## src/rtl/gpio_button_in_if.sv

```systemverilog
// Register bus between the CPU and the button peripheral: one-cycle strobe accesses,
// registered read data and a level interrupt back to the CPU.
interface gpio_button_in_if;
  logic        sel;
  logic        we;
  logic [1:0]  addr;
  logic [31:0] wdata;
  logic [31:0] rdata;
  logic        irq;

  modport master (
    output sel,
    output we,
    output addr,
    output wdata,
    input  rdata,
    input  irq
  );

  modport slave (
    input  sel,
    input  we,
    input  addr,
    input  wdata,
    output rdata,
    output irq
  );
endinterface

```

## src/rtl/gpio_button_in.sv

```systemverilog
// Eight-button input peripheral: per-bit synchronizer and debouncer, sticky rising-edge
// flags with write-1-to-clear, maskable level interrupt and a four-word register map.
module gpio_button_in #(
  parameter int unsigned DEBOUNCE_CYCLES = 8,
  parameter int unsigned CNT_WIDTH       = 8
) (
  input  logic               g_clk,
  input  logic               g_reset,
  input  logic [7:0]         g_buttons,
  gpio_button_in_if.slave    bus
);

  localparam logic [CNT_WIDTH-1:0] CntMax = CNT_WIDTH'(DEBOUNCE_CYCLES - 1);
  localparam logic [1:0] AddrState = 2'd0;
  localparam logic [1:0] AddrEdge  = 2'd1;
  localparam logic [1:0] AddrIrqEn = 2'd2;
  localparam logic [1:0] AddrRaw   = 2'd3;

  logic [7:0]           sync1_q, sync1_d;
  logic [7:0]           sync2_q, sync2_d;
  logic [CNT_WIDTH-1:0] cnt_q [8];
  logic [CNT_WIDTH-1:0] cnt_d [8];
  logic [7:0]           stable_q, stable_d;
  logic [7:0]           edge_q, edge_d;
  logic [7:0]           irq_en_q, irq_en_d;
  logic [31:0]          rdata_q, rdata_d;
  logic                 irq_q, irq_d;
  logic [7:0]           rise;

  always_comb begin
    sync1_d  = g_buttons;
    sync2_d  = sync1_q;
    stable_d = stable_q;
    rise     = '0;
    for (int i = 0; i < 8; i++) begin
      cnt_d[i] = '0;
      if (sync2_q[i] != stable_q[i]) begin
        if (cnt_q[i] == CntMax) begin
          stable_d[i] = sync2_q[i];
          rise[i]     = sync2_q[i];
        end else begin
          cnt_d[i] = cnt_q[i] + CNT_WIDTH'(1);
        end
      end
    end
  end

  always_comb begin
    edge_d   = edge_q;
    irq_en_d = irq_en_q;
    rdata_d  = rdata_q;
    if (bus.sel && bus.we) begin
      case (bus.addr)
        AddrEdge:  edge_d   = edge_q & ~bus.wdata[7:0];
        AddrIrqEn: irq_en_d = bus.wdata[7:0];
        default:   ;
      endcase
    end
    // A newly captured rising edge overrides a clear issued in the same cycle.
    edge_d = edge_d | rise;
    if (bus.sel && !bus.we) begin
      unique case (bus.addr)
        AddrState: rdata_d = {24'd0, stable_q};
        AddrEdge:  rdata_d = {24'd0, edge_q};
        AddrIrqEn: rdata_d = {24'd0, irq_en_q};
        AddrRaw:   rdata_d = {24'd0, sync2_q};
      endcase
    end
    irq_d = |(edge_q & irq_en_q);
  end

  always_ff @(posedge g_clk) begin
    if (g_reset) begin
      sync1_q  <= '0;
      sync2_q  <= '0;
      stable_q <= '0;
      edge_q   <= '0;
      irq_en_q <= '0;
      rdata_q  <= '0;
      irq_q    <= 1'b0;
      for (int i = 0; i < 8; i++) begin
        cnt_q[i] <= '0;
      end
    end else begin
      sync1_q  <= sync1_d;
      sync2_q  <= sync2_d;
      stable_q <= stable_d;
      edge_q   <= edge_d;
      irq_en_q <= irq_en_d;
      rdata_q  <= rdata_d;
      irq_q    <= irq_d;
      for (int i = 0; i < 8; i++) begin
        cnt_q[i] <= cnt_d[i];
      end
    end
  end

  assign bus.rdata = rdata_q;
  assign bus.irq   = irq_q;

endmodule

```

## src/flat_wrapper.sv

```systemverilog
// flat-port wrapper written by rule: the top's interface ports become plain ports
module gpio_button_in_flat 
#(
  parameter int unsigned DEBOUNCE_CYCLES = 8,
  parameter int unsigned CNT_WIDTH       = 8
)
  (g_clk, g_reset, g_buttons, bus_sel, bus_we, bus_addr, bus_wdata, bus_rdata, bus_irq);
  gpio_button_in_if bus_i ();
  input  logic g_clk;
  input  logic g_reset;
  input  logic [7:0] g_buttons;
  input wire logic [$bits(bus_i.sel)-1:0] bus_sel;
  input wire logic [$bits(bus_i.we)-1:0] bus_we;
  input wire logic [$bits(bus_i.addr)-1:0] bus_addr;
  input wire logic [$bits(bus_i.wdata)-1:0] bus_wdata;
  output wire logic [$bits(bus_i.rdata)-1:0] bus_rdata;
  output wire logic [$bits(bus_i.irq)-1:0] bus_irq;
  assign bus_i.sel = bus_sel;
  assign bus_i.we = bus_we;
  assign bus_i.addr = bus_addr;
  assign bus_i.wdata = bus_wdata;
  assign bus_rdata = bus_i.rdata;
  assign bus_irq = bus_i.irq;
  gpio_button_in #(.DEBOUNCE_CYCLES(DEBOUNCE_CYCLES), .CNT_WIDTH(CNT_WIDTH)) u_core (.g_clk(g_clk), .g_reset(g_reset), .g_buttons(g_buttons), .bus(bus_i));
endmodule
```

## config.mk

```make
export PLATFORM = asap7
export DESIGN_NAME = gpio_button_in_flat
export DESIGN_NICKNAME = d
export VERILOG_FILES = /design/src/rtl/gpio_button_in_if.sv /design/src/rtl/gpio_button_in.sv /design/src/flat_wrapper.sv
export SDC_FILE = /design/constraint.sdc
export NUM_CORES = 1
export LEC_CHECK = 0
export ABC_AREA = 1
export BUFFER_PORTS_ARGS = -buffer_cell BUFx2_ASAP7_75t_R
export CAP_MARGIN = 10
export CORE_ASPECT_RATIO = 1.2
export CORE_MARGIN = 2.5
export CORE_UTILIZATION = 55
export CORNER = TC
export DETAILED_ROUTE_END_ITERATION = 6
export PLACE_DENSITY = 0.76
export SLEW_MARGIN = 25
export SYNTH_ARGS = -nofsm -noshare
export SYNTH_HDL_FRONTEND = slang
export SYNTH_SLANG_ARGS = --single-unit
```

## constraint.sdc

```tcl
# times in ps, capacitances in fF
create_clock -name g_clk -period 260 [get_ports g_clk]
set_clock_uncertainty 20 [all_clocks]
set_input_delay 26 -clock g_clk [delete_from_list [all_inputs] [get_ports g_clk]]
set_output_delay 26 -clock g_clk [all_outputs]
set_load 5 [all_outputs]
```

## asap7_excerpts/config.mk

```make
# Some lines of asap7/config.mk
# A value set with ?= is a default, which the design's own settings replace.
export DONT_USE_CELLS          = *x1p*_ASAP7* *xp*_ASAP7*
export DONT_USE_CELLS          += SDF* ICG*
export IO_PLACER_H             ?= M4
export IO_PLACER_V             ?= M5
export PLACE_DENSITY ?= 0.60
export MIN_ROUTING_LAYER       ?= M2
export MIN_CLK_ROUTING_LAYER   ?= M4
export MAX_ROUTING_LAYER       ?= M7
```

## asap7_excerpts/tech.lef

```lef
# Some lines of asap7/lef/asap7_tech_1x_201209.lef
LAYER M2
  TYPE ROUTING ;
  DIRECTION HORIZONTAL ;
  WIDTH 0.018 ;
  PITCH 0.045 0.036 ;
END M2
LAYER M3
  TYPE ROUTING ;
  DIRECTION VERTICAL ;
  PITCH 0.036 ;
  WIDTH 0.018 ;
END M3
LAYER M4
  TYPE ROUTING ;
  DIRECTION HORIZONTAL ;
  PITCH 0.048 ;
  WIDTH 0.024 ;
END M4
LAYER M5
  TYPE ROUTING ;
  DIRECTION VERTICAL ;
  PITCH 0.048 ;
  WIDTH 0.024 ;
END M5
LAYER M6
  TYPE ROUTING ;
  DIRECTION HORIZONTAL ;
  PITCH 0.064 ;
  WIDTH 0.032 ;
END M6
LAYER M7
  TYPE ROUTING ;
  DIRECTION VERTICAL ;
  PITCH 0.064 ;
  WIDTH 0.032 ;
  TYPE ROUTING ;
  DIRECTION VERTICAL ;
END M7
# Some lines of asap7/lef/asap7sc7p5t_28_R_1x_220121a.lef
SITE asap7sc7p5t
  CLASS CORE ;
  SIZE 0.054 BY 0.270 ;
END asap7sc7p5t
```

## asap7_excerpts/setRC.tcl

```tcl
# Some lines of asap7/setRC.tcl
# Resistance in kohm and capacitance in fF, per um of wire. Final timing uses extracted values instead.
set_layer_rc -layer M2 -resistance 4.62311E-02 -capacitance 1.84542E-01
set_layer_rc -layer M3 -resistance 3.63251E-02 -capacitance 1.53955E-01
set_layer_rc -layer M4 -resistance 2.03083E-02 -capacitance 1.89434E-01
set_layer_rc -layer M5 -resistance 1.93005E-02 -capacitance 1.71593E-01
set_layer_rc -layer M6 -resistance 1.18619E-02 -capacitance 1.76146E-01
set_layer_rc -layer M7 -resistance 1.25311E-02 -capacitance 1.47030E-01
set_wire_rc -signal -resistance 3.23151E-02 -capacitance 1.73323E-01
set_wire_rc -clock -resistance 5.13971E-02 -capacitance 1.44549E-01
```

## asap7_excerpts/cells.lib

```liberty
/* Excerpt of the cell library that the flow read, with its values unchanged. It holds, for a
   selection of cell families, the type with the most total area after synthesis of run 1. It also
   covers part of the worst setup path after layout of run 1. Some of that path's arcs have their
   delay table, with only the index points near the path's slews and loads. Where several tables fit
   an arc's edges, the slowest sets its delay; tables that set no delay on this path are left out.
   Further tables are examples, with their first few index points only. All files have the units and
   conditions of the first. Everything else is left out. */
/* asap7/lib/NLDM/asap7sc7p5t_AO_RVT_TT_nldm_211120.lib.gz */
library (asap7sc7p5t_AO_RVT_TT_nldm_211120) {
  delay_model : table_lookup;
  capacitive_load_unit (1,ff);
  leakage_power_unit : "1pW";
  time_unit : "1ps";
  voltage_unit : "1V";
  nom_temperature : 25;
  nom_voltage : 0.7;
  operating_conditions (PVT_0P7V_25C) {
    process : 1;
    temperature : 25;
    voltage : 0.7;
  }
  lu_table_template (delay_template_7x7_x1) {
    variable_1 : input_net_transition;
    variable_2 : total_output_net_capacitance;
  }
  cell (AOI21x1_ASAP7_75t_R) {
    area : 0.11664;
    leakage_power () {
      value : 126.959;
    }
    pin (Y) {
      direction : output;
      function : "(!A1 * !B) + (!A2 * !B)";
      timing () {
        related_pin : "B";
        timing_sense : negative_unate;
        timing_type : combinational;
        when : "(A1 * !A2)";
        cell_rise (delay_template_7x7_x1) {
          index_1 ("10, 20, 40, 80");
          index_2 ("0.72, 1.44");
          values ( \
            "11.7541, 14.7002", \
            "14.8806, 17.9231", \
            "19.17, 23.2923", \
            "24.8988, 30.3837" \
          );
        }
      }
    }
    pin (A1) {
      direction : input;
      capacitance : 1.11252;
    }
    pin (A2) {
      direction : input;
      capacitance : 0.963289;
    }
    pin (B) {
      direction : input;
      capacitance : 1.13437;
    }
  }
}
/* asap7/lib/NLDM/asap7sc7p5t_INVBUF_RVT_TT_nldm_220122.lib.gz */
library (asap7sc7p5t_INVBUF_RVT_TT_nldm_211120) {
  lu_table_template (delay_template_7x7_x1) {
    variable_1 : input_net_transition;
    variable_2 : total_output_net_capacitance;
  }
  cell (INVx1_ASAP7_75t_R) {
    area : 0.04374;
    pin (Y) {
      direction : output;
      function : "!A";
      timing () {
        related_pin : "A";
        timing_sense : negative_unate;
        timing_type : combinational;
        cell_rise (delay_template_7x7_x1) {
          index_1 ("20, 40");
          index_2 ("1.44, 2.88, 5.76");
          values ( \
            "15.2686, 21.1646, 32.4575", \
            "20.6986, 28.2361, 39.9619" \
          );
        }
      }
    }
    pin (A) {
      direction : input;
      capacitance : 0.619928;
    }
  }
}
/* asap7/lib/NLDM/asap7sc7p5t_SEQ_RVT_TT_nldm_220123.lib */
library (asap7sc7p5t_SEQ_RVT_TT_nldm_220123) {
  lu_table_template (delay_template_7x7) {
    variable_1 : input_net_transition;
    variable_2 : total_output_net_capacitance;
  }
  power_lut_template (passive_power_template_7x1) {
    variable_1 : input_transition_time;
  }
  cell (DFFHQNx1_ASAP7_75t_R) {
    area : 0.2916;
    leakage_power () {
      value : 229.737;
    }
    pin (QN) {
      direction : output;
      function : "IQN";
      timing () {
        related_pin : "CLK";
        timing_sense : non_unate;
        timing_type : rising_edge;
        cell_rise (delay_template_7x7) {
          index_1 ("5, 10, 20");
          index_2 ("2.88, 5.76");
          values ( \
            "59.6949, 73.0025", \
            "61.4278, 74.7336", \
            "64.6866, 77.9935" \
          );
        }
      }
    }
    pin (CLK) {
      direction : input;
      capacitance : 0.474736;
      internal_power () {
        when : "(!D * !QN)";
        fall_power (passive_power_template_7x1) {
          index_1 ("5, 10");
          values ( \
            "0.573837, 0.570405" \
          );
        }
      }
    }
    pin (D) {
      direction : input;
      capacitance : 0.558822;
    }
    ff (IQN,IQNN) {
      clocked_on : "CLK";
      next_state : "!D";
    }
  }
}
/* asap7/lib/NLDM/asap7sc7p5t_SIMPLE_RVT_TT_nldm_211120.lib.gz */
library (asap7sc7p5t_SIMPLE_RVT_TT_nldm_211120) {
  lu_table_template (delay_template_7x7_x1) {
    variable_1 : input_net_transition;
    variable_2 : total_output_net_capacitance;
  }
  cell (NAND2x2_ASAP7_75t_R) {
    area : 0.1458;
    pin (Y) {
      direction : output;
      function : "(!A) + (!B)";
      timing () {
        related_pin : "B";
        timing_sense : negative_unate;
        timing_type : combinational;
        cell_rise (delay_template_7x7_x1) {
          index_1 ("20, 40");
          index_2 ("1.44, 2.88, 5.76");
          values ( \
            "13.4508, 16.9193, 22.8014", \
            "17.9853, 22.6464, 30.0821" \
          );
        }
        cell_fall (delay_template_7x7_x1) {
          index_1 ("20, 40, 80");
          index_2 ("5.76, 11.52, 23.04");
          values ( \
            "17.8812, 26.0806, 42.7069", \
            "23.338, 32.9277, 49.4609", \
            "30.1308, 43.3229, 62.8955" \
          );
        }
      }
    }
    pin (A) {
      direction : input;
      capacitance : 1.92205;
    }
    pin (B) {
      direction : input;
      capacitance : 2.03952;
    }
  }
  cell (NAND3x1_ASAP7_75t_R) {
    area : 0.16038;
    leakage_power () {
      value : 116.986;
    }
    pin (Y) {
      direction : output;
      function : "(!A) + (!B) + (!C)";
    }
    pin (A) {
      direction : input;
      capacitance : 1.29358;
    }
    pin (B) {
      direction : input;
      capacitance : 1.26033;
    }
    pin (C) {
      direction : input;
      capacitance : 1.208;
    }
  }
  cell (NOR2x1_ASAP7_75t_R) {
    area : 0.08748;
    leakage_power () {
      value : 82.0628;
    }
    pin (Y) {
      direction : output;
      function : "(!A * !B)";
    }
    pin (A) {
      direction : input;
      capacitance : 1.00136;
    }
    pin (B) {
      direction : input;
      capacitance : 1.01718;
    }
  }
  cell (NOR2x2_ASAP7_75t_R) {
    area : 0.1458;
    pin (Y) {
      direction : output;
      function : "(!A * !B)";
      timing () {
        related_pin : "B";
        timing_sense : negative_unate;
        timing_type : combinational;
        cell_fall (delay_template_7x7_x1) {
          index_1 ("10, 20, 40, 80");
          index_2 ("2.88, 5.76");
          values ( \
            "11.6296, 16.5004", \
            "14.945, 20.0166", \
            "19.7415, 26.3428", \
            "26.1443, 35.2838" \
          );
        }
      }
    }
    pin (A) {
      direction : input;
      capacitance : 1.93079;
    }
    pin (B) {
      direction : input;
      capacitance : 2.05083;
    }
  }
}
```

# == The excerpt's cells in the synthesized netlist of run 1 ==
# synth_cells_by_type
lib_cell,n,area_um2
DFFHQNx1,113,32.951
NOR2x1,105,9.185
NAND3x1,30,4.811
AOI21x1,41,4.782
INVx1,104,4.549
NOR2x2,17,2.479
NAND2x2,16,2.333
other types (20),248,26.798
all cells,674,87.888

# == Slew, load and delay along the final worst setup path of run 1 ==
# With extracted wires. A load is pins plus wire; the timer also models wire resistance, so a delay can differ from the table's value at that load.
# layout_path_start
kind,register to register
launch_clock_arrival_ps,81.5
# layout_path_arcs
lib_cell,arc,edge_in_out,wire_delay_in_ps,input_slew_ps,fanout,output_load_fF,arc_delay_ps
DFFHQNx1,CLK to QN,rise to rise,0.0,13.0,3,3.22,63.9
NOR2x2,A to Y,rise to fall,0.3,40.5,5,5.76,28.0
INVx1,A to Y,fall to rise,0.4,30.8,1,2.07,21.1
NOR2x2,B to Y,rise to fall,0.1,25.9,2,3.43,17.3
NAND2x2,B to Y,fall to rise,0.2,21.4,4,4.49,20.5
NAND2x2,B to Y,rise to fall,0.3,30.6,7,9.27,25.7
AOI21x1,B to Y,fall to rise,1.3,37.6,1,0.76,18.9
# layout_path_end
arrival_time_ps,279.5
t_required_ps,305.6
slack_ps,26.1

==> run summary, run 1 <==
Cts repair resizes = 0
Core ar. = 155 µm²
Final Max Slew Viols = 0
Yosys reg bits = 113
I/O pin count = 79
First-pass GRT wire length = 2390 µm
Yosys cell types = 27
Ant diodes = 0
Startpoint types = flop
CTS tree = done
Total CTS buffers = 17
Sw frac = 0.216
Area share of the largest cell type after synthesis = 0.375
Most area-consuming cells after synthesis = DFFHQNx1, NOR2x1, NAND3x1
Routed wire per std cell = 1.55 µm
Worst-path fanout max = 7
Worst-Skew Late Latency = 82 ps
Worst hold path class = input port to flop
Largest net degree at the start of global routing = 17
P_int = 969 µW
Site Rows = 50
H-tree levels = 4
Largest area contributor in the synthesized netlist = DFFHQNx1
CP endpoint kind = flop
Sequential power share = 0.431
PwrDens = 12100 mW/mm²
Period minus WS final = 234 ps
Final wirelength = 1400 µm
Layout cell share with drive strength beyond 1 = 0.319
Register area share after synthesis = 0.375
Run status = finished clean
Cells after Synth = 674
DRC errors left = 0
Area post-placement = 92.0 µm²
Synthesized area per cell = 0.130 µm²
Clock Sinks = 113
Antenna-violating nets left = 0
# setup viols final = 0
Die area = 312 µm²
Gr usage total = 0.0574
Drt pass-1 iters = 2
Worst endpoint required time = 306 ps
Peak supply drop = 0.00373 V
Top-count cell post-synth = DFFHQNx1
Synth warn = 1
Sum Neg Setup Slack = 0 ps
Clock network fraction of design power = 0.494
Arr. time, crit path = 280 ps
Vias in the first global route = 5296
Final worst slack = 26.1 ps
Clock transition at path regs = 14 ps
Final hold viol count = 0
CTS Root Cell = BUFx4
Fin nets = 833
Vias per std cell = 5.83
Input/output buffers = 30
HPWL Detailed = 1060 µm
Initial Util = 0.569
Post-route cell area = 102 µm²
CP max-delay cell = DFFHQNx1
Setup repair after global routing missed its margin = no
Synth Cell Area = 87.9 µm²
Asr flop ratio synth = 0
Layout area overhead = 16.4%
Crit Path Class = flop to flop
Grt ovf = 0
Synth cell count leaders = DFFHQNx1, NOR2x1, INVx1
Clock buffer depth = 2
Relative slew slack = 0.670
Max cap viols = 0
Pleak = 85.5 nW
Pre-CTS WS = 23.5 ps
GP Congestion = 0.531
Initial drt markers = 64
Via count = 5251
Crit path cell chain = NOR2x2 > INVx1 > NOR2x2 > NAND2x2 > NAND2x2 > AOI21x1
Die width = 16.5 µm
Peak Freq = 4.28 GHz
Combinational share of power = 0.075
Slowest Stage Delay on Critical Path = 64 ps
Die Y = 18.8 µm
Top_reg_cell synth = DFFHQNx1
Slew @ Worst Pin = 105 ps
Crit share post-route = 0.900
P_sw = 266 µW
PnR Total Power = 1.24 mW
-- cells in the final DEF, fill, tap and decap left out, types with 17 or more instances in the layout --
cell / n
INVx1: 104
XNOR2x2: 19
BUFx2: 102
DFFHQNx1: 113
BUFx10: 21
TIELOx1: 24
OA21x2: 19
NOR2x2: 17
NAND2x1: 45
NOR2x1: 105
AND2x2: 35
AOI21x1: 41
NOR3x1: 23
NAND3x1: 30
OAI21x1: 29
-- worst paths after layout --
kind | slack, ps | cells after the start | to | start
worst max-delay path | 26 | 6 | u_core.cnt_q[0][6] | u_core.cnt_q[0][0]
worst min-delay path | 4 | 7 | u_core.edge_q[1] | bus_wdata[1]
worst max register to register | 26 | 6 | u_core.cnt_q[0][6] | u_core.cnt_q[0][0]
worst min register to register | 26 | 1 | u_core.sync2_q[2] | u_core.sync1_q[2]
-- sequential cells by signal, summed over array words and instances (netlist names) --
signal,count
u_core.bus.irq,1
u_core.sync2_q,8
u_core.cnt_q,64
u_core.edge_q,8
u_core.sync1_q,8
u_core.bus.rdata,8
u_core.stable_q,8
u_core.irq_en_q,8
-- worst max-delay path, delay by kind of cell, from the launching register on --
family	cells	cell delay, ps
buffers and inverters	1	21
and+or+nand+nor	4	92
AOI/OAI and AO/OA	1	19
DFF	1	64
-- metrics by stage --
step | std cells | util | hold slack [ps]
after global routing | 900 | 0.662 | 1.38
after global placement | 800 | 0.595 | 29.1
after detailed placement | 800 | 0.595 | 29.3
after floorplan | 697 | - | 13.0
after CTS | 900 | 0.662 | 0.477
final | 900 | 0.662 | 4.04
-- layout make-up --
cell class | instances | area (µm²)
Fill cell | 764 | 52.2
Multi-Input combinational cell | 417 | 47.3
Sequential cell | 113 | 33.0
Timing Repair Buffer | 103 | 7.76
Clock buffer | 32 | 5.38
Inverter | 111 | 4.97
Tap cell | 100 | 2.92
Tie cell | 24 | 1.05
-- power by group through the flow --
stage                     logic (mW)  clock network, mW  registers [mW]
after floorplan               0.0675                  0           0.546
after global placement        0.0745                  0           0.547
after detailed placement      0.0749                  0           0.547
after CTS                     0.0923              0.617           0.533
after global routing          0.0974              0.635           0.532
final                         0.0924              0.610           0.533
-- cell families after synthesis --
| group | share of synthesized area |
|---|---|
| compound gates | 0.146 |
| xor+xnor | 0.0456 |
| flops | 0.375 |
| other cells | 0.000498 |
| buf+inv | 0.0863 |
| simple gates | 0.346 |
-- metal layers --
| layer | global-route usage | vias up | wire length [µm] |
|---|---|---|---|
| M1 | - | 2275 | - |
| M2 | 0.115 | 2759 | 528 |
| M3 | 0.123 | 163 | 743 |
| M4 | 0.0214 | 54 | 84 |
| M5 | 0.0180 | 0 | 41 |
| M6 | 0 | 0 | 0 |
| M7 | 0 | - | 0 |
-- timing repair --
action / in CTS / in global routing
hold buffers: 68 / 0
hold endpoints to repair: 43 / 0
setup buffers: 0 / 0
Note: power is estimated with default switching activity, not from simulation.
==> inputs of run 2 (changes only) <==
--- a/config.mk
+++ b/config.mk
@@ -5,7 +5,6 @@
 export SDC_FILE = /design/constraint.sdc
 export NUM_CORES = 1
 export LEC_CHECK = 0
-export ABC_AREA = 1
 export BUFFER_PORTS_ARGS = -buffer_cell BUFx2_ASAP7_75t_R
 export CAP_MARGIN = 10
 export CORE_ASPECT_RATIO = 1.2
@@ -13,8 +12,7 @@
 export CORE_UTILIZATION = 55
 export CORNER = TC
 export DETAILED_ROUTE_END_ITERATION = 6
-export PLACE_DENSITY = 0.76
-export SLEW_MARGIN = 25
+export PLACE_DENSITY = 0.77
 export SYNTH_ARGS = -nofsm -noshare
 export SYNTH_HDL_FRONTEND = slang
 export SYNTH_SLANG_ARGS = --single-unit
==> run 2 against run 1 <==
Compared with the run above:
- clock-buffer cell count shrank 2
- cell count shrank 12%
- highest routed layer unchanged
- synthesized area is 17% lower
- sequential share of layout area grew 4.1 points
- sequential cell count is the same
- largest power group unchanged
==> run summary, run 2 <==
Clock Sinks = 113 (unchanged)
DRC errors left = 0 (unchanged)
Slew @ Worst Pin = 85.6 ps (-19.9 ps)
Yosys reg bits = 113 (unchanged)
Top delay family on crit path = simple AND/OR/NAND/NOR gates
Top-count cell post-synth = DFFHQNx1
Peak Freq = 3.95 GHz (-7.7%)
Worst endpoint required time = 308 ps (+2 ps)
HPWL Detailed = 927 µm (-12%)
Most area-consuming cells after synthesis = DFFHQNx1, AND3x1, XOR2x2
H-tree levels = 4 (unchanged)
Pleak = 88.2 nW (+3.1%)
Register area = 33.0 µm² (unchanged)
Core ar. = 130 µm² (-16%)
Crit Path Class = flop to flop
PnR Total Power = 1.20 mW (-2.5%)
WP buf/inv = 2 (+1)
Commonest non-fill, non-tap cell in the layout = BUFx2
Layout cell share with drive strength beyond 1 = 0.423 (+0.104)
Max FFs per register = 64 (unchanged)
Worst-Skew Late Latency = 83 ps (about the same)
I/O pin count = 79 (unchanged)
Synth warn = 1 (unchanged)
Largest net degree at the start of global routing = 29 (+12)
Most frequent cells in the layout = BUFx2, DFFHQNx1, AND3x1, BUFx3, AND2x2
Period minus WS final = 253 ps (+19.4 ps)
FF-to-FF End = u_core.edge_q[4]
Multi-input gate area = 34.7 µm² (-27%)
Setup repair after global routing missed its margin = no
CP endpoint kind = flop
Synth cell count leaders = DFFHQNx1, AND3x1, AND2x2, BUFx2, INVx1
Ant diodes = 0 (unchanged)
Post-synthesis adder-cell area fraction = 0 (unchanged)
Vias per std cell = 6.36 (+9.0%)
WP depth = 6 (unchanged)
Startpoint types = flop
First-pass GRT wire length = 2200 µm (-8.1%)
PwrDens = 13300 mW/mm² (+9.9%)
Synth Cell Area = 73.1 µm² (-17%)
Die Y = 17.6 µm (-6.5%)
Compound-Gate Fraction of Synth Area = 0.140 (-0.00650)
Synthesized area per cell = 0.138 µm² (+6.2%)
Antenna-violating nets left = 0 (unchanged)
Site Rows = 46 (-8.0%)
Clock transition at path regs = 14 ps (about the same)
Initial Util = 0.562 (-0.00671)
Total CTS buffers = 17 (unchanged)
Pre-CTS WS = 17.6 ps (-5.90 ps)
Initial drt markers = 111 (+73%)
Gr usage total = 0.0603 (+0.00291)
Slowest Stage Delay on Critical Path = 55 ps (-8 ps)
Max cap viols = 0 (unchanged)
Die area = 274 µm² (-12%)
Crit path cell chain = BUFx3 > AND5x1 > NAND2x1 > OR3x1 > AOI21x1 > BUFx2
Area share of the largest cell type after synthesis = 0.451 (+0.0757)
Top_reg_cell synth = DFFHQNx1
Peak supply drop = 0.00544 V (+46%)
Run status = finished clean
Register area share after synthesis = 0.451 (+0.0757)
Critical Path Start = u_core.cnt_q[1][3]
Largest area contributor in the synthesized netlist = DFFHQNx1
Final wirelength = 1310 µm (-6.6%)
Largest family of logic cells by synthesized area = simple AND/OR/NAND/NOR gates
Worst R2R Start = u_core.cnt_q[1][3]
Arr. time, crit path = 301 ps (+22 ps)
Clock buffer depth = 2 (unchanged)
Asr flop ratio synth = 0 (unchanged)
XOR/XNOR Fraction of Synth Area = 0.0526 (+0.00702)
Vias in the first global route = 4938 (-6.8%)
CP Capture Point = u_core.edge_q[4]
Fin nets = 732 (-12%)
Routed wire per std cell = 1.65 µm (+6.4%)
Input/output buffers = 30 (unchanged)
Die width = 15.5 µm (-6.1%)
CTS tree = done
Simple-gate portion of the synthesized area = 0.282 (-0.0645)
# Post-CTS Setup Buffers = 0 (unchanged)
Yosys cell types = 31 (+15%)
Final core utilization = 0.698 (+0.0356)
Layout area overhead = 24.2%
Final hold viol count = 0 (unchanged)
# setup viols final = 0 (unchanged)
GP Congestion = 0.554 (+4.4%)
Via count = 5024 (-4.3%)
Relative slew slack = 0.732 (+0.0621)
Worst hold path class = input port to flop
Worst R2R Setup Slack = 7 ps (-19 ps)
Worst-path fanout max = 4 (-3)
Grt ovf = 0 (unchanged)
Final worst slack = 6.64 ps (-19.4 ps)
R2R depth = 6 (unchanged)
Final Max Slew Viols = 0 (unchanged)
Cells after Synth = 528 (-22%)
CTS Root Cell = BUFx4
Most flop-heavy register = u_core.cnt_q
Fillers = 592 (-23%)
Crit share post-route = 0.974 (+0.0748)
CP max-delay cell = DFFHQNx1
Drt pass-1 iters = 4 (+2)
run 2: changes by cell type after synthesis, sizes merged, moves of 9 or more:
cell	before	now
NOR2	122	11
OR3	0	28
XOR2	6	23
AND3	9	54
AOI21	41	14
NAND3	30	6
OA211	0	20
BUF	32	46
INV	111	39
AND4	0	9
NAND2	61	36
XNOR2	19	1
OA21	19	4
NOR3	23	9
run 2: logic make-up after synthesis:
family | after synthesis
and+or+nand+nor | 216
DFF | 113
AOI/OAI and AO/OA | 89
buffers and inverters | 85
xor gates and xnor gates | 24
other | 1
run 2: what timing repair did:
| action | 4_1_cts | 5_1_grt |
|---|---|---|
| resized for setup | 0 | 0 |
| hold buffers | 86 | 0 |
| hold endpoints to repair | 54 | 0 |
run 2: report_power, final:
part	total (mW)	internal [mW]	switching (mW)	leakage, nW
clock network	0.584	0.381	0.203	7.26
registers	0.533	0.527	0.00586	24.9
logic	0.0883	0.0401	0.0481	56.1
run 2: area by class of cell:
| cell class | count | share of cell area |
|---|---|---|
| clock buffer | 30 | 0.0557 |
| sequential | 113 | 0.363 |
| multi-input combinational | 329 | 0.382 |
| tie | 24 | 0.0116 |
| timing repair buffer | 162 | 0.138 |
| tap | 92 | 0.0295 |
| inverter | 39 | 0.0193 |
| clock inverter | 1 | 0.000803 |
run 2: worst min path at each step:
stage                      start             endpoint  cells past startpoint  slack [ps]
detailed placement  g_buttons[2]    u_core.sync1_q[2]                      2          29
CTS                       bus_we  u_core.bus.rdata[4]                      5           5
global route              bus_we  u_core.bus.rdata[4]                      5           4
floorplan           g_buttons[0]    u_core.sync1_q[0]                      1          12
finish                    bus_we  u_core.bus.rdata[4]                      5           7
global placement    g_buttons[7]    u_core.sync1_q[7]                      2          29
run 2: metal layers:
metal	global-route usage	vias to the layer above	wire [µm]
M4	0.0247	49	93
M1	-	2092	-
M5	0.0221	0	56
M7	0	-	0
M3	0.125	191	665
M2	0.120	2692	491
M6	0	0	0
run 2: metrics by stage:
step,hold WS (ps),setup TNS [ps],instance area [µm²],instances
after floorplan,12.0,-2.06,74.1,551
after global placement,28.8,0,79.4,673
after detailed placement,28.7,0,79.4,673
after CTS,4.79,0,90.8,790
after global routing,4.23,0,90.8,790
final,6.80,0,90.8,790
run 2: tightest hold or removal path: cells and delay by family:
family | cells | cell delay (ps)
buf+inv | 3 | 41
simple gates | 1 | 22
compound gates | 1 | 31
